This run uses the IHP SG13G2 PDK with a modified .lib file. The gates' delay, capacitance and power values were changed, so the results differ from those of the original IHP SG13G2. The other PDK files (.lef, .gds, wire RC) are unchanged.

<file path="src/rtl/axi_write_master.sv">
// AXI4 write-channel initiator: one burst command at a time, AW then registered W stage
// with internally generated wlast, then B collection reported on a one-cycle done pulse.
module axi_write_master #(
    parameter int ADDR_WIDTH   = 8,
    parameter int DATA_WIDTH   = 16,
    parameter int STROBE_WIDTH = DATA_WIDTH / 8
) (
    input  logic                    aclk,
    input  logic                    areset,

    input  logic                    cmd_valid,
    output logic                    cmd_ready,
    input  logic [ADDR_WIDTH-1:0]   cmd_addr,
    input  logic [7:0]              cmd_len,
    input  logic [1:0]              cmd_burst,

    input  logic                    src_valid,
    output logic                    src_ready,
    input  logic [DATA_WIDTH-1:0]   src_data,
    input  logic [STROBE_WIDTH-1:0] src_strb,

    output logic [ADDR_WIDTH-1:0]   awaddr,
    output logic [7:0]              awlen,
    output logic [2:0]              awsize,
    output logic [1:0]              awburst,
    output logic                    awvalid,
    input  logic                    awready,

    output logic [DATA_WIDTH-1:0]   wdata,
    output logic [STROBE_WIDTH-1:0] wstrb,
    output logic                    wlast,
    output logic                    wvalid,
    input  logic                    wready,

    input  logic [1:0]              bresp,
    input  logic                    bvalid,
    output logic                    bready,

    output logic                    done,
    output logic [1:0]              done_resp
);

    localparam logic [2:0] BEAT_SIZE = 3'($clog2(STROBE_WIDTH));

    typedef enum logic [1:0] {
        IDLE,
        ADDR,
        DATA,
        RESP
    } state_t;

    state_t     state;
    logic [7:0] loaded;
    logic       cmd_legal;
    logic       cmd_hs;
    logic       src_hs;
    logic       w_hs;

    assign awsize    = BEAT_SIZE;
    assign cmd_ready = (state == IDLE) && !areset;
    assign cmd_hs    = cmd_valid && cmd_ready;

    // The wvalid&&wlast term stops a wrapped 8-bit count (len 255) from re-opening the source.
    assign src_ready = (state == DATA) && !areset && (loaded <= awlen)
                       && !(wvalid && wlast) && (!wvalid || wready);
    assign src_hs    = src_valid && src_ready;
    assign w_hs      = wvalid && wready;

    // NOTE: every variable assigned in always_comb gets a default first, so no latch is inferred.
    always_comb begin
        cmd_legal = 1'b1;
        case (cmd_burst)
            2'b11:   cmd_legal = 1'b0;
            2'b10:   cmd_legal = (cmd_len == 8'd1) || (cmd_len == 8'd3) ||
                                 (cmd_len == 8'd7) || (cmd_len == 8'd15);
            default: cmd_legal = 1'b1;
        endcase
    end

    // NOTE: sequential state uses non-blocking assignments so all registers see pre-edge values.
    always_ff @(posedge aclk) begin
        if (areset) begin
            // NOTE: datapath registers are reset as well, since their reset values are visible.
            state     <= IDLE;
            loaded    <= 8'd0;
            awaddr    <= '0;
            awlen     <= 8'd0;
            awburst   <= 2'b00;
            awvalid   <= 1'b0;
            wdata     <= '0;
            wstrb     <= '0;
            wlast     <= 1'b0;
            wvalid    <= 1'b0;
            bready    <= 1'b0;
            done      <= 1'b0;
            done_resp <= 2'b00;
        end else begin
            done <= 1'b0;
            case (state)
                IDLE: begin
                    if (cmd_hs) begin
                        if (cmd_legal) begin
                            awaddr  <= cmd_addr;
                            awlen   <= cmd_len;
                            awburst <= cmd_burst;
                            awvalid <= 1'b1;
                            state   <= ADDR;
                        end else begin
                            done      <= 1'b1;
                            done_resp <= 2'b10;
                        end
                    end
                end

                ADDR: begin
                    if (awready) begin
                        awvalid <= 1'b0;
                        loaded  <= 8'd0;
                        state   <= DATA;
                    end
                end

                DATA: begin
                    if (src_hs) begin
                        wdata  <= src_data;
                        wstrb  <= src_strb;
                        wlast  <= (loaded == awlen);
                        wvalid <= 1'b1;
                        loaded <= loaded + 8'd1;
                    end else if (w_hs) begin
                        wvalid <= 1'b0;
                    end

                    if (w_hs && wlast) begin
                        wvalid <= 1'b0;
                        wlast  <= 1'b0;
                        bready <= 1'b1;
                        state  <= RESP;
                    end
                end

                RESP: begin
                    if (bvalid && bready) begin
                        bready    <= 1'b0;
                        done_resp <= bresp;
                        done      <= 1'b1;
                        state     <= IDLE;
                    end
                end

                default: state <= IDLE;
            endcase
        end
    end

endmodule

</file>
<file path="config.mk">
export PLATFORM = ihp-sg13g2
export DESIGN_NAME = axi_write_master
export DESIGN_NICKNAME = d
export VERILOG_FILES = /design/src/rtl/axi_write_master.sv
export SDC_FILE = /design/constraint.sdc
export NUM_CORES = 1
export LEC_CHECK = 0
export ABC_CLOCK_PERIOD_IN_PS = 2100
export BUFFER_PORTS_ARGS = -buffer_cell sg13g2_buf_4
export CELL_PAD_IN_SITES_DETAIL_PLACEMENT = 0
export CELL_PAD_IN_SITES_GLOBAL_PLACEMENT = 1
export CORE_ASPECT_RATIO = 0.75
export CORE_MARGIN = 20
export CORE_UTILIZATION = 41
export DETAILED_ROUTE_END_ITERATION = 10
export LIB_FILES = /design/modified/sg13g2_stdcell_typ_1p20V_25C.lib
export PLACE_DENSITY = 0.83
export SYNTH_ARGS = -nofsm -noshare
export SYNTH_HDL_FRONTEND = slang
export SYNTH_SLANG_ARGS = --single-unit
</file>
<file path="constraint.sdc">
create_clock -name aclk -period 2.1 [get_ports aclk]
set_input_delay 0.105 -clock aclk [delete_from_list [all_inputs] [get_ports aclk]]
set_output_delay 0.105 -clock aclk [all_outputs]
set_load 0.01 [all_outputs]
</file>
<file path="ihp-sg13g2_excerpts/config.mk">
# From ihp-sg13g2/config.mk (excerpt)
# The design's config.mk overrides what is set with ?=.
export DONT_USE_CELLS += \
sg13g2_lgcp_1 \
sg13g2_sighold \
sg13g2_slgcp_1 \
sg13g2_dfrbp_2
export MIN_ROUTING_LAYER    ?= Metal2
export MAX_ROUTING_LAYER    ?= Metal5
</file>
<file path="ihp-sg13g2_excerpts/tech.lef">
# From ihp-sg13g2/lef/sg13g2_tech.lef (excerpt)
LAYER Metal2
  TYPE ROUTING ;
  DIRECTION VERTICAL ;
  PITCH 0.48 ;
  WIDTH 0.20 ;
END Metal2
LAYER Metal3
  TYPE ROUTING ;
  DIRECTION HORIZONTAL ;
  PITCH 0.42 ;
  WIDTH 0.20 ;
END Metal3
LAYER Metal4
  TYPE ROUTING ;
  DIRECTION VERTICAL ;
  PITCH 0.48 ;
  WIDTH 0.20 ;
END Metal4
LAYER Metal5
  TYPE ROUTING ;
  DIRECTION HORIZONTAL ;
  PITCH 0.42 ;
  WIDTH 0.20 ;
END Metal5
# From ihp-sg13g2/lef/sg13g2_stdcell.lef (excerpt)
SITE CoreSite
  CLASS CORE ;
  SIZE 0.48 BY 3.78 ;
END CoreSite
</file>
<file path="ihp-sg13g2_excerpts/setRC.tcl">
# From ihp-sg13g2/setRC.tcl (excerpt)
# kohm/um and pF/um, for estimates until the routed wires are extracted.
set_layer_rc -layer Metal2 -resistance 2.53519E-03 -capacitance 1.69121E-04
set_layer_rc -layer Metal3 -resistance 1.54329E-03 -capacitance 1.82832E-04
set_layer_rc -layer Metal4 -resistance 6.31424E-04 -capacitance 1.66454E-04
set_layer_rc -layer Metal5 -resistance 6.84051E-04 -capacitance 8.57431E-05
set_wire_rc -signal -resistance 2.07259E-03 -capacitance 1.73072E-04
set_wire_rc -clock -resistance 2.48603E-03 -capacitance 1.44812E-04
</file>
<file path="ihp-sg13g2_excerpts/modified/cells.lib">
/* modified .lib: these are not the original PDK's values */
/* Excerpt of the modified library that the flow read. Cells: for some kinds of gate, the type with
   the most total area after synthesis (run 1). It also covers part of the worst setup path after
   synthesis (run 1). Delay tables are given for some arcs of that path, cut to the rows and columns
   near its slews and loads. Of an arc's conditions, only those that set its delay on the path are
   kept. The other tables are samples, cut to their first index points. Other cells, attributes and
   tables are omitted. */
/* /design/modified/sg13g2_stdcell_typ_1p20V_25C.lib (modified) */
library (sg13g2_stdcell_typ_1p20V_25C) {
  delay_model : table_lookup;
  capacitive_load_unit (1,pf);
  leakage_power_unit : "1pW";
  time_unit : "1ns";
  voltage_unit : "1V";
  input_threshold_pct_fall : 50;
  input_threshold_pct_rise : 50;
  nom_voltage : 1.2;
  output_threshold_pct_fall : 50;
  output_threshold_pct_rise : 50;
  slew_lower_threshold_pct_fall : 20;
  slew_lower_threshold_pct_rise : 20;
  slew_upper_threshold_pct_fall : 80;
  slew_upper_threshold_pct_rise : 80;
  power_lut_template (POWER_7x7ds1) {
    variable_1 : input_transition_time;
    variable_2 : total_output_net_capacitance;
  }
  lu_table_template (TIMING_DELAY_7x7ds1) {
    variable_1 : input_net_transition;
    variable_2 : total_output_net_capacitance;
  }
  power_lut_template (passive_POWER_7x1ds1) {
    variable_1 : input_transition_time;
  }
  cell (sg13g2_a21oi_1) {
    area : 9.072;
    cell_leakage_power : 125.925;
    pin (Y) {
      direction : "output";
      function : "!((A1*A2)+B1)";
      timing () {
        related_pin : "A1";
        timing_sense : negative_unate;
        timing_type : combinational;
        cell_rise (TIMING_DELAY_7x7ds1) {
          index_1 ("0.0186, 0.0966");
          index_2 ("0.001, 0.0234, 0.039");
          values ( \
            "0.0450338, 0.171555, 0.257987", \
            "0.0697419, 0.202716, 0.289554" \
          );
        }
      }
    }
    pin (A1) {
      direction : "input";
      capacitance : 0.00235086;
    }
    pin (A2) {
      direction : "input";
      capacitance : 0.0023786;
    }
    pin (B1) {
      direction : "input";
      capacitance : 0.00224507;
    }
  }
  cell (sg13g2_and2_1) {
    area : 9.072;
    cell_leakage_power : 225.68;
    pin (X) {
      direction : "output";
      function : "(A*B)";
      timing () {
        related_pin : "B";
        timing_sense : positive_unate;
        timing_type : combinational;
        cell_rise (TIMING_DELAY_7x7ds1) {
          index_1 ("0.0186, 0.0966");
          index_2 ("0.001, 0.0234");
          values ( \
            "0.108423, 0.213752", \
            "0.155726, 0.262263" \
          );
        }
      }
    }
    pin (A) {
      direction : "input";
      capacitance : 0.00300022;
    }
    pin (B) {
      direction : "input";
      capacitance : 0.00299262;
    }
  }
  cell (sg13g2_buf_16) {
    area : 45.36;
    cell_leakage_power : 2105.79;
    pin (X) {
      direction : "output";
      function : "A";
      timing () {
        related_pin : "A";
        timing_sense : positive_unate;
        timing_type : combinational;
        cell_fall (TIMING_DELAY_7x7ds1) {
          index_1 ("0.0186, 0.0966");
          index_2 ("0.001, 0.3744");
          values ( \
            "0.0530232, 0.10883", \
            "0.0841319, 0.141026" \
          );
        }
      }
    }
    pin (A) {
      direction : "input";
      capacitance : 0.0168794;
    }
  }
  cell (sg13g2_dfrbpq_1) {
    area : 48.9888;
    cell_leakage_power : 1153.77;
    pin (Q) {
      direction : "output";
      function : "IQ";
      timing () {
        related_pin : "CLK";
        timing_sense : non_unate;
        timing_type : rising_edge;
        cell_fall (TIMING_DELAY_7x7ds1) {
          index_1 ("0.0186, 0.0966");
          index_2 ("0.001, 0.0234");
          values ( \
            "0.160456, 0.217483", \
            "0.19957, 0.256727" \
          );
        }
      }
    }
    pin (CLK) {
      direction : "input";
      capacitance : 0.00315744;
      internal_power () {
        rise_power (passive_POWER_7x1ds1) {
          index_1 ("0.0186, 0.0966");
          values ( \
            "0.0185586, 0.0179096" \
          );
        }
      }
    }
    pin (D) {
      direction : "input";
      capacitance : 0.00161837;
    }
    pin (RESET_B) {
      direction : "input";
      capacitance : 0.00579879;
    }
    ff (IQ,IQN) {
      clear : "RESET_B'";
      clocked_on : "CLK";
      next_state : "D";
    }
  }
  cell (sg13g2_inv_1) {
    area : 5.4432;
    cell_leakage_power : 77.4939;
    pin (Y) {
      direction : "output";
      function : "!(A)";
      timing () {
        related_pin : "A";
        timing_sense : negative_unate;
        timing_type : combinational;
        cell_rise (TIMING_DELAY_7x7ds1) {
          index_1 ("0.0186, 0.0966");
          index_2 ("0.001, 0.0234");
          values ( \
            "0.0222099, 0.0916887", \
            "0.0430201, 0.137569" \
          );
        }
      }
    }
    pin (A) {
      direction : "input";
      capacitance : 0.00295347;
    }
  }
  cell (sg13g2_mux2_1) {
    area : 18.144;
    cell_leakage_power : 406.459;
    pin (X) {
      direction : "output";
      function : "(!S*A0)+(S*A1)";
      timing () {
        related_pin : "S";
        timing_sense : negative_unate;
        timing_type : combinational;
        when : "(A0 * !A1)";
        cell_rise (TIMING_DELAY_7x7ds1) {
          index_1 ("0.0186, 0.0966");
          index_2 ("0.001, 0.0234");
          values ( \
            "0.159476, 0.25503", \
            "0.205431, 0.301128" \
          );
        }
      }
      internal_power () {
        related_pin : "S";
        rise_power (POWER_7x7ds1) {
          index_1 ("0.0186, 0.0966");
          index_2 ("0.001, 0.0234");
          values ( \
            "0.0137967, 0.0143752", \
            "0.0136579, 0.014207" \
          );
        }
      }
    }
    pin (A0) {
      direction : "input";
      capacitance : 0.00272494;
    }
    pin (A1) {
      direction : "input";
      capacitance : 0.00282692;
    }
    pin (S) {
      direction : "input";
      capacitance : 0.0049493;
    }
  }
  cell (sg13g2_nand2_1) {
    area : 7.2576;
    cell_leakage_power : 170.616;
    pin (Y) {
      direction : "output";
      function : "!(A*B)";
      internal_power () {
        related_pin : "B";
        rise_power (POWER_7x7ds1) {
          index_1 ("0.0186, 0.0966, 0.174");
          index_2 ("0.001, 0.0234, 0.039");
          values ( \
            "0.0033184, 0.00356939, 0.0035274", \
            "0.00305888, 0.00333781, 0.00334665", \
            "0.00325679, 0.0032329, 0.00329603" \
          );
        }
      }
    }
    pin (A) {
      direction : "input";
      capacitance : 0.0034054;
    }
    pin (B) {
      direction : "input";
      capacitance : 0.00351418;
    }
  }
  cell (sg13g2_nand4_1) {
    area : 10.8864;
    pin (Y) {
      direction : "output";
      function : "!(A*B*C*D)";
      timing () {
        related_pin : "C";
        timing_sense : negative_unate;
        timing_type : combinational;
        cell_fall (TIMING_DELAY_7x7ds1) {
          index_1 ("0.0966, 0.174, 0.3294");
          index_2 ("0.001, 0.0234");
          values ( \
            "0.168792, 0.462234", \
            "0.197648, 0.504204", \
            "0.240272, 0.579586" \
          );
        }
      }
    }
    pin (A) {
      direction : "input";
      capacitance : 0.00338782;
    }
    pin (B) {
      direction : "input";
      capacitance : 0.0035522;
    }
    pin (C) {
      direction : "input";
      capacitance : 0.0035743;
    }
    pin (D) {
      direction : "input";
      capacitance : 0.00353922;
    }
  }
  cell (sg13g2_nor2_1) {
    area : 7.2576;
    cell_leakage_power : 105.313;
    pin (Y) {
      direction : "output";
      function : "!(A+B)";
    }
    pin (A) {
      direction : "input";
      capacitance : 0.00279743;
    }
    pin (B) {
      direction : "input";
      capacitance : 0.00268554;
    }
  }
  cell (sg13g2_nor4_2) {
    area : 21.7728;
    pin (Y) {
      direction : "output";
      function : "!(A+B+C+D)";
      timing () {
        related_pin : "B";
        timing_sense : negative_unate;
        timing_type : combinational;
        cell_rise (TIMING_DELAY_7x7ds1) {
          index_1 ("0.0186, 0.0966");
          index_2 ("0.001, 0.0468, 0.078");
          values ( \
            "0.111722, 0.400269, 0.594009", \
            "0.138361, 0.428303, 0.622431" \
          );
        }
      }
    }
    pin (A) {
      direction : "input";
      capacitance : 0.00529817;
    }
    pin (B) {
      direction : "input";
      capacitance : 0.00525979;
    }
    pin (C) {
      direction : "input";
      capacitance : 0.0052183;
    }
    pin (D) {
      direction : "input";
      capacitance : 0.00509125;
    }
  }
  cell (sg13g2_o21ai_1) {
    area : 9.072;
    cell_leakage_power : 290.006;
    pin (Y) {
      direction : "output";
      function : "!((A1+A2)*B1)";
      timing () {
        related_pin : "A2";
        timing_sense : negative_unate;
        timing_type : combinational;
        cell_fall (TIMING_DELAY_7x7ds1) {
          index_1 ("0.0186, 0.0966, 0.174");
          index_2 ("0.001, 0.0234, 0.039");
          values ( \
            "0.0605565, 0.205856, 0.304704", \
            "0.096351, 0.259861, 0.359986", \
            "0.115918, 0.304384, 0.409255" \
          );
        }
      }
    }
    pin (A1) {
      direction : "input";
      capacitance : 0.00330412;
    }
    pin (A2) {
      direction : "input";
      capacitance : 0.00327379;
    }
    pin (B1) {
      direction : "input";
      capacitance : 0.00314544;
    }
  }
  cell (sg13g2_or2_1) {
    area : 9.072;
    cell_leakage_power : 149.363;
    pin (X) {
      direction : "output";
      function : "(A+B)";
      timing () {
        related_pin : "A";
        timing_sense : positive_unate;
        timing_type : combinational;
        cell_rise (TIMING_DELAY_7x7ds1) {
          index_1 ("0.0186, 0.0966, 0.174");
          index_2 ("0.001, 0.0234");
          values ( \
            "0.0552394, 0.119894", \
            "0.0916598, 0.156827", \
            "0.115147, 0.181167" \
          );
        }
      }
    }
    pin (A) {
      direction : "input";
      capacitance : 0.00261688;
    }
    pin (B) {
      direction : "input";
      capacitance : 0.00243495;
    }
  }
  cell (sg13g2_tiehi) {
    area : 7.2576;
    cell_leakage_power : 66.776;
    pin (L_HI) {
      direction : "output";
      function : "1";
    }
  }
  cell (sg13g2_xor2_1) {
    area : 14.5152;
    cell_leakage_power : 408.446;
    pin (X) {
      direction : "output";
      function : "(A^B)";
      timing () {
        related_pin : "A";
        timing_sense : positive_unate;
        timing_type : combinational;
        when : "!B";
        cell_fall (TIMING_DELAY_7x7ds1) {
          index_1 ("0.0186, 0.0966, 0.174");
          index_2 ("0.001, 0.0234, 0.039");
          values ( \
            "0.124473, 0.21185, 0.262138", \
            "0.165546, 0.254363, 0.304901", \
            "0.193153, 0.28443, 0.335316" \
          );
        }
      }
    }
    pin (A) {
      direction : "input";
      capacitance : 0.00448131;
    }
    pin (B) {
      direction : "input";
      capacitance : 0.00400578;
    }
  }
}
</file>
(results with the modified .lib)
Cells and area after synthesis (run 1), for the excerpt's cell types

Instances and area:

| library cell     | count | area (um^2) |
|---|---|---|
| dfrbpq_1         | 53    | 2596.4 |
| nand2_1          | 48    | 348.4 |
| mux2_1           | 17    | 308.4 |
| a21oi_1          | 30    | 272.2 |
| and2_1           | 21    | 190.5 |
| xor2_1           | 8     | 116.1 |
| o21ai_1          | 11    | 99.8 |
| buf_16           | 2     | 90.7 |
| nor2_1           | 11    | 79.8 |
| inv_1            | 14    | 76.2 |
| nand4_1          | 7     | 76.2 |
| or2_1            | 6     | 54.4 |
| nor4_2           | 2     | 43.5 |
| tiehi            | 1     | 7.3 |
| other types (25) | 65    | 712.9 |
| all cells        | 296   | 5072.9 |

Cell delays on the worst setup path before layout (run 1)

Ideal clock, no wire load.

Kind: reg-to-reg
Clock arrival at the launching flip-flop: 0.0000 ns

Arcs:

| library cell | timing arc | transitions  | input slew (ns) | load capacitance (pF) | arc delay (ns) |
|---|---|---|---|---|---|
| dfrbpq_1     | CLK -> Q   | rise -> fall | 0.0000          | 0.0224                | 0.2057 |
| xor2_1       | A -> X     | fall -> fall | 0.0790          | 0.0053                | 0.1732 |
| nor4_2       | B -> Y     | fall -> rise | 0.0930          | 0.0098                | 0.1928 |
| nand4_1      | C -> Y     | rise -> fall | 0.1566          | 0.0031                | 0.2190 |
| o21ai_1      | B1 -> Y    | fall -> rise | 0.1337          | 0.0059                | 0.1230 |
| o21ai_1      | A2 -> Y    | rise -> fall | 0.1523          | 0.0035                | 0.1308 |
| buf_4        | A -> X     | fall -> fall | 0.0898          | 0.0479                | 0.1088 |
| buf_16       | A -> X     | fall -> fall | 0.0437          | 0.0490                | 0.0703 |
| mux2_1       | S -> X     | fall -> rise | 0.0218          | 0.0031                | 0.1701 |
| and2_1       | B -> X     | rise -> rise | 0.0468          | 0.0016                | 0.1284 |

Data arrival time: 1.5222 ns
Data required time: 1.9739 ns
Setup slack: 0.4518 ns

(results with the modified .lib)
==> results.py, run 1 <==
metrics = {
    "critical_path": {
        "slowest_delay_ps": 260,
        "r2r_start": "loaded[6]",
        "regToRegSetupSlack_ps": 200,
        "slowest_stage": "dfrbpq_1",
        "cp-end-kind": "flip-flop",
        "cp.depth": 9,
        "crit_required_ps": 2170,
        "cp_top_family": "simple AND/OR/NAND/NOR gates",
        "cp_max_fo": 8,
        "path_buf_inv": 2,
        "crit_chain": "xor2_1 -> nor4_2 -> nand4_1 -> o21ai_1 -> o21ai_1 -> buf_2 -> buf_2 -> mux2_1 -> and2_1",
        "worst_setup_path_start_kind": "flip-flop",
        "crit-reg2reg-capture": "wdata[9]",
        "arrival_ps": 1970,
        "worstRegToRegCells": 9,
        "crit_type": "flip-flop to flip-flop",
    },
    "finish": {
        "syn_to_final_growth_pct": 34.8,
        "diodes": 0,
        "multi_input_area_um2": 2140,
        "final_nets": 499,
        "fillCellCount": 632,
        "drive_gt1_share_pct": 25.7,
        "seq_area_um2": 2600,
    },
    "routing": {
        "wl_metal3_um": 4840,
        "drc": 0,
        "ant_nets": 0,
        "vias_per_cell": 5.06,
        "wl_metal2_um": 5710,
        "detail_route.wl_per_cell_um": 23.4,
        "drt_iter0_drc": 80,
        "drt_wl_total_um": 10600,
        "dr_wl_metal4_um": 80,
        "vias": 2302,
        "firstDrtPassIters": 4,
    },
    "floorplanning": {
        "ioPinCount": 93,
        "nWellTaps": 0,
        "fp-row-count": 24,
        "start_util_pct": 43.6,
        "die_x_um": 168,
        "die_h_um": 136,
        "core-area_um2": 11600,
        "die-area_um2": 23000,
    },
    "min_path": {
        "min_to": "done_resp[0]",
        "hold_class": "input port to flip-flop",
        "hold_depth": 2,
        "min_from": "areset",
    },
    "run_status": {
        "run_status": "complete, no violations",
    },
    "sta": {
        "maxSlewViolCount": 0,
        "timing.final.crit_share_pct": 90.6,
        "max_freq_mhz": 526,
        "rsz0062_at_grt": "no",
        "worst_slew_pin_slew_ps": 326,
        "hold_viol": 0,
        "setup_violations": 0,
        "min_period_ps": 1900,
        "setup_tns_ps": 0,
        "skew_ps": 5.08,
        "relSlewSlack_pct": 87.0,
        "drv_fanout": 0,
    },
    "global_routing": {
        "grt.metal2_usage_pct": 15.8,
        "grt_max_degree": 9,
        "use_metal3_pct": 10.8,
        "grt_pass1_wl_um": 16600,
        "busiest_layer": "Metal2",
        "gr-usage-all-layers_pct": 6.48,
        "antenna_found_initial": 0,
        "grt_use_metal4_pct": 0,
        "first_global_vias": 2513,
        "overflow": 0,
    },
    "clock_tree": {
        "tritoncts": "done",
        "cts_buffers": 9,
        "cts-root-buf": "buf_4",
        "cts_resized": 0,
        "cts_sinks": 53,
        "cts_hold_buf": 0,
        "path_clk_slew_ps": 40,
        "cts_buffer_depth": 2,
        "cts_setup_buffers": 0,
        "htreeDepth": 3,
        "clk_latency_ps": 190,
    },
    "pwr": {
        "power_uw": 3150,
        "cellPowerDensity_nw_per_um2": 460,
        "vdd_drop_max_mv": 3.47,
        "power_leakage_uw": 0.446,
    },
    "synth": {
        "yosysWarnings": 1,
        "synthDominantCellAreaShare_pct": 51.2,
        "ys_seq_elements": 53,
        "ys_types": 39,
        "avgSynthCellArea_um2": 17.1,
        "synth_most_common_cell": "dfrbpq_1",
        "ys_top_cells_by_count": "dfrbpq_1, nand2_1, a21oi_1",
        "synth_area_leader_cell": "dfrbpq_1",
        "synth_cells": 296,
        "synthesis.area_um2": 5070,
        "synth_top_flop_cell": "dfrbpq_1",
        "synthTopCellsByArea": "dfrbpq_1, nand2_1, mux2_1",
        "ys_seq_area_share_pct": 51.2,
    },
    "placed_design": {
        "dp_hpwl_um": 8830,
        "portBuffers": 89,
        "place_congestion": 0.519,
    },
    "job": {
        "drv_cap": 0,
    },
}
## flip-flops by register name, indices dropped and copies added (netlist names), 2 cells and up
register   cells
awaddr         8
awburst        2
awlen          8
done_resp      2
loaded         8
state          2
wdata         16
wstrb          2
## cells by family after synthesis
group	Yosys count	synth area share, %
simple gates	130	22.9
flops	53	51.2
compound gates	50	9.55
buf+inv	33	6.58
mux	20	7.26
xor+xnor	8	2.29
other cells	2	0.286
## report_power, final
part | internal [uW] | switching [uW]
logic | 160 | 84.5
clock network | 316 | 230
registers | 2340 | 13.3
## layer usage
metal / part of all wire (%) / vias up
Metal5: 0 / -
Metal1: - / 1290
Metal4: 0.75 / 0
Metal3: 46 / 19
Metal2: 54 / 993
## layout by cell type (no fill, tap or decap), types with 2 or more instances in the layout
master,instances
nor2_1,11
mux2_1,17
buf_2,4
tiehi,54
dfrbpq_2,2
nor2b_2,2
or4_1,2
a22oi_1,4
o21ai_1,11
a221oi_1,3
or2_1,6
a21oi_1,30
and2_1,21
tielo,2
buf_1,18
dfrbpq_1,51
inv_1,17
xor2_1,8
nor2b_1,6
nand4_1,7
mux2_2,3
or3_1,2
a21o_1,2
nand2b_1,4
nand3_1,4
nor3_1,6
nand2_1,48
buf_4,98
nor4_2,3
## how the worst max path moves through the flow
stage                 to  startpoint
2_1_floorplan   wdata[5]   loaded[6]
3_3_place_gp   loaded[0]   loaded[6]
3_5_place_dp   loaded[0]   loaded[1]
4_1_cts        loaded[0]   loaded[1]
5_1_grt        loaded[0]   loaded[5]
6_report        wdata[9]   loaded[6]
## per-stage QoR
stage | setup slack (ps) | hold WS (ps) | cell area [um2] | util (%) | std cells
final | 198 | 51.3 | 6840 | 58.8 | 455
after global placement | 185 | 252 | 6670 | 57.4 | 443
after detailed placement | 181 | 254 | 6670 | 57.4 | 443
after floorplan | 452 | 222 | 5460 | - | 350
after global routing | 48.4 | 45.5 | 6840 | 58.8 | 455
after CTS | 156 | 42.9 | 6820 | 58.6 | 455
## layout make-up
cell class	count	share of cell area (%)
clock inverters	3	0.239
inverters	15	1.22
clock buffers	9	1.91
tie cells	56	5.94
repair buffers	111	21.3
flip-flops and latches	53	38.0
multi-input cells	208	31.3
(Power assumes the default switching activity.)
==> run 2: changes to the inputs <==
--- a/config.mk
+++ b/config.mk
@@ -5,7 +5,7 @@
 export SDC_FILE = /design/constraint.sdc
 export NUM_CORES = 1
 export LEC_CHECK = 0
-export ABC_CLOCK_PERIOD_IN_PS = 2100
+export ABC_CLOCK_PERIOD_IN_PS = 2170
 export BUFFER_PORTS_ARGS = -buffer_cell sg13g2_buf_4
 export CELL_PAD_IN_SITES_DETAIL_PLACEMENT = 0
 export CELL_PAD_IN_SITES_GLOBAL_PLACEMENT = 1
==> constraint.sdc (replaced) <==
create_clock -name aclk -period 2.17 [get_ports aclk]
set_input_delay 0.1085 -clock aclk [delete_from_list [all_inputs] [get_ports aclk]]
set_output_delay 0.1085 -clock aclk [all_outputs]
set_load 0.01 [all_outputs]
(results with the modified .lib)
==> results.py, run 2 (synthesized netlist as in run 1, its figures left out) <==
metrics = {
    "floorplanning": {
        "start_util_pct": 43.6,
        "fp-row-count": 24,
        "core-area_um2": 11600,
        "die_x_um": 168,
        "ioPinCount": 93,
        "die-area_um2": 23000,
        "die_h_um": 136,
        "nWellTaps": 0,
    },
    "placed_design": {
        "pre_cts_ws_ps": 255,
        "place_congestion": 0.520,
        "place_area_um2": 6700,
        "dp_hpwl_um": 9100,
        "portBuffers": 89,
    },
    "critical_path": {
        "worstRegToRegCells": 9,
        "slowest_delay_ps": 250,
        "slowest_stage": "dfrbpq_1",
        "path_buf_inv": 2,
        "r2r_start": "loaded[6]",
        "arrival_ps": 2020,
        "crit_type": "flip-flop to flip-flop",
        "cp-end-kind": "flip-flop",
        "crit_required_ps": 2230,
        "crit-reg2reg-capture": "wdata[14]",
        "cp_max_fo": 8,
        "crit_chain": "xor2_1 -> nor4_2 -> nand4_1 -> o21ai_1 -> o21ai_1 -> buf_1 -> buf_2 -> mux2_1 -> and2_1",
        "cp_common_cell": "o21ai_1",
        "cp_top_family": "simple AND/OR/NAND/NOR gates",
        "cp.depth": 9,
        "regToRegSetupSlack_ps": 210,
        "crit_path_end": "wdata[14]",
        "worst_setup_path_start_kind": "flip-flop",
        "startpoint": "loaded[6]",
    },
    "clock_tree": {
        "cts_buffer_depth": 2,
        "htreeDepth": 3,
        "tritoncts": "done",
        "cts_buffers": 9,
        "cts_setup_buffers": 0,
        "cts_resized": 0,
        "cts_hold_buf": 0,
        "cts_sinks": 53,
        "clk_latency_ps": 200,
        "path_clk_slew_ps": 50,
        "cts-root-buf": "buf_4",
    },
    "sta": {
        "max_freq_mhz": 510,
        "rsz0062_at_grt": "no",
        "min_period_ps": 1960,
        "setup_slack_ps": 210,
        "setup_violations": 0,
        "drv_fanout": 0,
        "skew_ps": 6.76,
        "setup_tns_ps": 0,
        "hold_viol": 0,
        "timing.final.crit_share_pct": 90.3,
        "worst_slew_pin_slew_ps": 296,
        "maxSlewViolCount": 0,
        "relSlewSlack_pct": 88.2,
    },
    "finish": {
        "final_cell_mix": "buf_4, tiehi, dfrbpq_1",
        "final_common_cell": "buf_4",
        "finish.instance_area_um2": 6850,
        "fillCellCount": 675,
        "diodes": 0,
        "drive_gt1_share_pct": 23.9,
        "largest_register": "wdata",
        "final_nets": 504,
        "largest_reg_flops": 16,
        "syn_to_final_growth_pct": 35.0,
    },
    "global_routing": {
        "overflow": 0,
        "grt_pass1_wl_um": 17500,
        "gr-usage-all-layers_pct": 6.91,
        "antenna_found_initial": 0,
        "first_global_vias": 2625,
        "grt_max_degree": 9,
    },
    "run_status": {
        "run_status": "complete, no violations",
    },
    "routing": {
        "drc": 0,
        "drt_wl_total_um": 11000,
        "vias_per_cell": 5.12,
        "drt_iter0_drc": 52,
        "vias": 2357,
        "ant_nets": 0,
        "firstDrtPassIters": 4,
        "detail_route.wl_per_cell_um": 23.9,
    },
    "pwr": {
        "cellPowerDensity_nw_per_um2": 446,
        "power_leakage_uw": 0.436,
        "vdd_drop_max_mv": 3.92,
    },
    "job": {
        "drv_cap": 0,
    },
    "min_path": {
        "hold_class": "input port to flip-flop",
    },
}
## run 2: changes by cell type in the layout (fill, tap and decap cells not counted), sizes merged
cell,before,now
buf,120,125
## run 2: worst reg2reg max path, stage by stage (launching register included)
cell and delay, ps:
dfrbpq_1 250, xor2_1 190, nor4_2 210, nand4_1 250, o21ai_1 140, o21ai_1 160, buf_1 140, buf_2 140
mux2_1 210, and2_1 140
## run 2: worst min path at each step
| stage | start | end | slack [ps] | depth (start not counted) |
|---|---|---|---|---|
| floorplan | cmd_addr[0] | awaddr[0] | 230 | 2 |
| global placement | awburst[1] | awburst[1] | 280 | 2 |
| detailed placement | cmd_addr[4] | awaddr[4] | 290 | 3 |
| CTS | cmd_addr[4] | awaddr[4] | 70 | 3 |
| global route | cmd_addr[4] | awaddr[4] | 70 | 3 |
| finish | cmd_addr[4] | awaddr[4] | 90 | 3 |
## run 2: power by group
group / switching [uW] / internal [uW]
Sequential: 12.6 / 2260
Clock: 231 / 306
Combinational: 82.2 / 155
Total: 326 / 2730
## run 2: per-layer routing
metal   up-vias  track usage (%)  routed length (um)
Metal4        0                0                  69
Metal2     1020             17.1                5900
Metal5        -                0                   0
Metal3       24             11.3                5010
Metal1     1313                -                   -
## run 2: per-stage QoR
step	cells	total power, uW	utilization (%)	hold slack (ps)
6_report	460	3050	58.9	87.5
5_1_grt	460	3120	58.9	66.6
4_1_cts	460	3070	58.9	72.4
3_5_place_dp	448	2540	57.7	291
3_3_place_gp	448	2540	57.7	280
2_1_floorplan	350	2410	-	226
## run 2: final cells by class
class	count	area [um2]	share of cell area, %
Timing Repair Buffer	116	1490	21.7
Clock inverter	3	16.3	0.238
Multi-Input combinational cell	208	2130	31.1
Tie cell	56	406	5.93
Clock buffer	9	131	1.91
Inverter	15	83.5	1.22
Sequential cell	53	2600	37.9
==> run 3: changes to the inputs <==
--- a/config.mk
+++ b/config.mk
@@ -5,6 +5,7 @@
 export SDC_FILE = /design/constraint.sdc
 export NUM_CORES = 1
 export LEC_CHECK = 0
+export ABC_AREA = 1
 export ABC_CLOCK_PERIOD_IN_PS = 2170
 export BUFFER_PORTS_ARGS = -buffer_cell sg13g2_buf_4
 export CELL_PAD_IN_SITES_DETAIL_PLACEMENT = 0
(results with the modified .lib)
==> results.py, run 3 <==
metrics = {
    "global_routing": {
        "gr-usage-all-layers_pct": 6.52,
        "grt.metal2_usage_pct": 15.7,
        "overflow": 0,
        "first_global_vias": 2806,
        "grt_use_metal4_pct": 0,
        "grt_max_degree": 9,
        "grt_pass1_wl_um": 18000,
        "use_metal3_pct": 10.9,
        "antenna_found_initial": 0,
        "busiest_layer": "Metal2",
    },
    "sta": {
        "rsz0062_at_grt": "no",
        "setup_slack_ps": 480,
        "relSlewSlack_pct": 87.7,
        "min_period_ps": 1690,
        "worst_slew_pin_slew_ps": 308,
        "timing.final.crit_share_pct": 77.9,
        "drv_fanout": 0,
        "hold_viol": 0,
        "setup_tns_ps": 0,
        "holdWs_ps": 64.3,
        "max_freq_mhz": 592,
        "skew_ps": 5.40,
        "maxSlewViolCount": 0,
        "setup_violations": 0,
    },
    "critical_path": {
        "crit_type": "flip-flop to flip-flop",
        "cp_max_fo": 8,
        "slowest_delay_ps": 270,
        "cp_top_family": "simple AND/OR/NAND/NOR gates",
        "worstRegToRegCells": 10,
        "worst_setup_path_start_kind": "flip-flop",
        "cp-end-kind": "flip-flop",
        "path_buf_inv": 1,
        "crit_chain": "nand2_1 -> a21oi_1 -> nand2_1 -> nor2b_2 -> nand2_2 -> nor2b_2 -> nor3_2 -> buf_1 -> nor2_2 -> nor3_2",
        "slowest_stage": "dfrbpq_1",
        "arrival_ps": 1760,
        "cp.depth": 10,
        "crit_required_ps": 2240,
    },
    "synth": {
        "ys_seq_area_share_pct": 47.3,
        "synth_area_leader_cell": "dfrbpq_1",
        "synth_top_flop_cell": "dfrbpq_1",
        "ys_types": 25,
        "synthTopCellsByArea": "dfrbpq_1, nor2_1, nor2_2",
        "synthDominantCellAreaShare_pct": 47.3,
        "synth_most_common_cell": "nor2_1",
        "synthesis.area_um2": 5490,
        "yosysWarnings": 1,
        "avgSynthCellArea_um2": 15.1,
        "synth_cells": 364,
        "ys_seq_elements": 53,
        "ys_top_cells_by_count": "nor2_1, dfrbpq_1, nor2_2",
    },
    "job": {
        "drv_cap": 0,
    },
    "pwr": {
        "power_leakage_uw": 0.469,
        "vdd_drop_max_mv": 4.22,
        "cellPowerDensity_nw_per_um2": 500,
    },
    "run_status": {
        "run_status": "complete, no violations",
    },
    "clock_tree": {
        "cts-root-buf": "buf_4",
        "clk_latency_ps": 200,
        "cts_buffers": 9,
        "path_clk_slew_ps": 50,
        "htreeDepth": 3,
        "cts_sinks": 53,
        "cts_hold_buf": 0,
        "cts_resized": 0,
        "tritoncts": "done",
        "cts_buffer_depth": 2,
        "cts_setup_buffers": 0,
    },
    "routing": {
        "drt_iter0_drc": 64,
        "ant_nets": 0,
        "drc": 0,
        "detail_route.wl_per_cell_um": 21.9,
        "firstDrtPassIters": 4,
        "vias": 2521,
        "drt_wl_total_um": 11400,
        "vias_per_cell": 4.85,
    },
    "finish": {
        "diodes": 0,
        "largest_reg_flops": 16,
        "final_common_cell": "buf_4",
        "syn_to_final_growth_pct": 31.9,
        "final_cell_mix": "buf_4, nor2_1, tiehi",
        "drive_gt1_share_pct": 35.8,
        "final_nets": 564,
        "fin_util_pct": 57.6,
        "largest_register": "wdata",
    },
    "floorplanning": {
        "die_x_um": 174,
        "start_util_pct": 43.7,
        "ioPinCount": 93,
        "core-area_um2": 12600,
        "fp-row-count": 25,
        "die_h_um": 140,
        "nWellTaps": 0,
        "die-area_um2": 24300,
    },
    "placed_design": {
        "dp_hpwl_um": 9330,
        "portBuffers": 89,
        "place_congestion": 0.534,
        "pre_cts_ws_ps": 469,
    },
    "min_path": {
        "hold_class": "input port to flip-flop",
        "hold_depth": 2,
    },
}
[run 3: power by group]
group	switching [uW]	internal [uW]
sequential	53.8	2410
clock	238	306
combinational	246	362
total	538	3080
[run 3: metal layers]
layer   part of all wire, %  wire length [um]  up-vias
Metal2                   54              6180     1065
Metal1                    -                 -     1441
Metal4                 0.82                93        0
Metal3                   45              5110       15
Metal5                    0                 0        -
[run 3: final timing paths]
kind                   start         end  slack, ps
setup reg to reg    awlen[6]    wdata[9]        480
hold reg to reg   awburst[1]  awburst[1]        330
hold / removal        areset   awaddr[0]         60
setup / recovery    awlen[6]    wdata[9]        480
[run 3: area by class of cell]
| type | instances | area, um2 |
|---|---|---|
| clock buffer | 9 | 131 |
| inverter | 44 | 258 |
| timing repair buffer | 108 | 1430 |
| fill | 730 | 5330 |
| sequential | 53 | 2600 |
| clock inverter | 3 | 16.3 |
| tie | 56 | 406 |
| multi-input combinational | 247 | 2400 |
[run 3: through the flow]
| step | instances | area (um2) | total power, uW |
|---|---|---|---|
| detailed placement | 508 | 7090 | 3110 |
| CTS | 520 | 7240 | 3640 |
| global placement | 508 | 7090 | 3100 |
| global route | 520 | 7240 | 3730 |
| finish | 520 | 7240 | 3620 |
| floorplan | 418 | 5880 | 2840 |
[run 3: cell families after synthesis]
| group | synth area share (%) |
|---|---|
| AND/OR/NAND/NOR | 39.9 |
| AO/OA/AOI/OAI | 3.54 |
| other | 0.265 |
| flip-flops | 47.3 |
| buffers and inverters | 8.70 |
| XOR/XNOR | 0.265 |
[run 3: worst register-to-register path, delay by kind of cell, from the launching register on]
family	cells	stage delay [ps]
buf+inv	1	250
simple gates	8	950
compound gates	1	80
flops	1	270
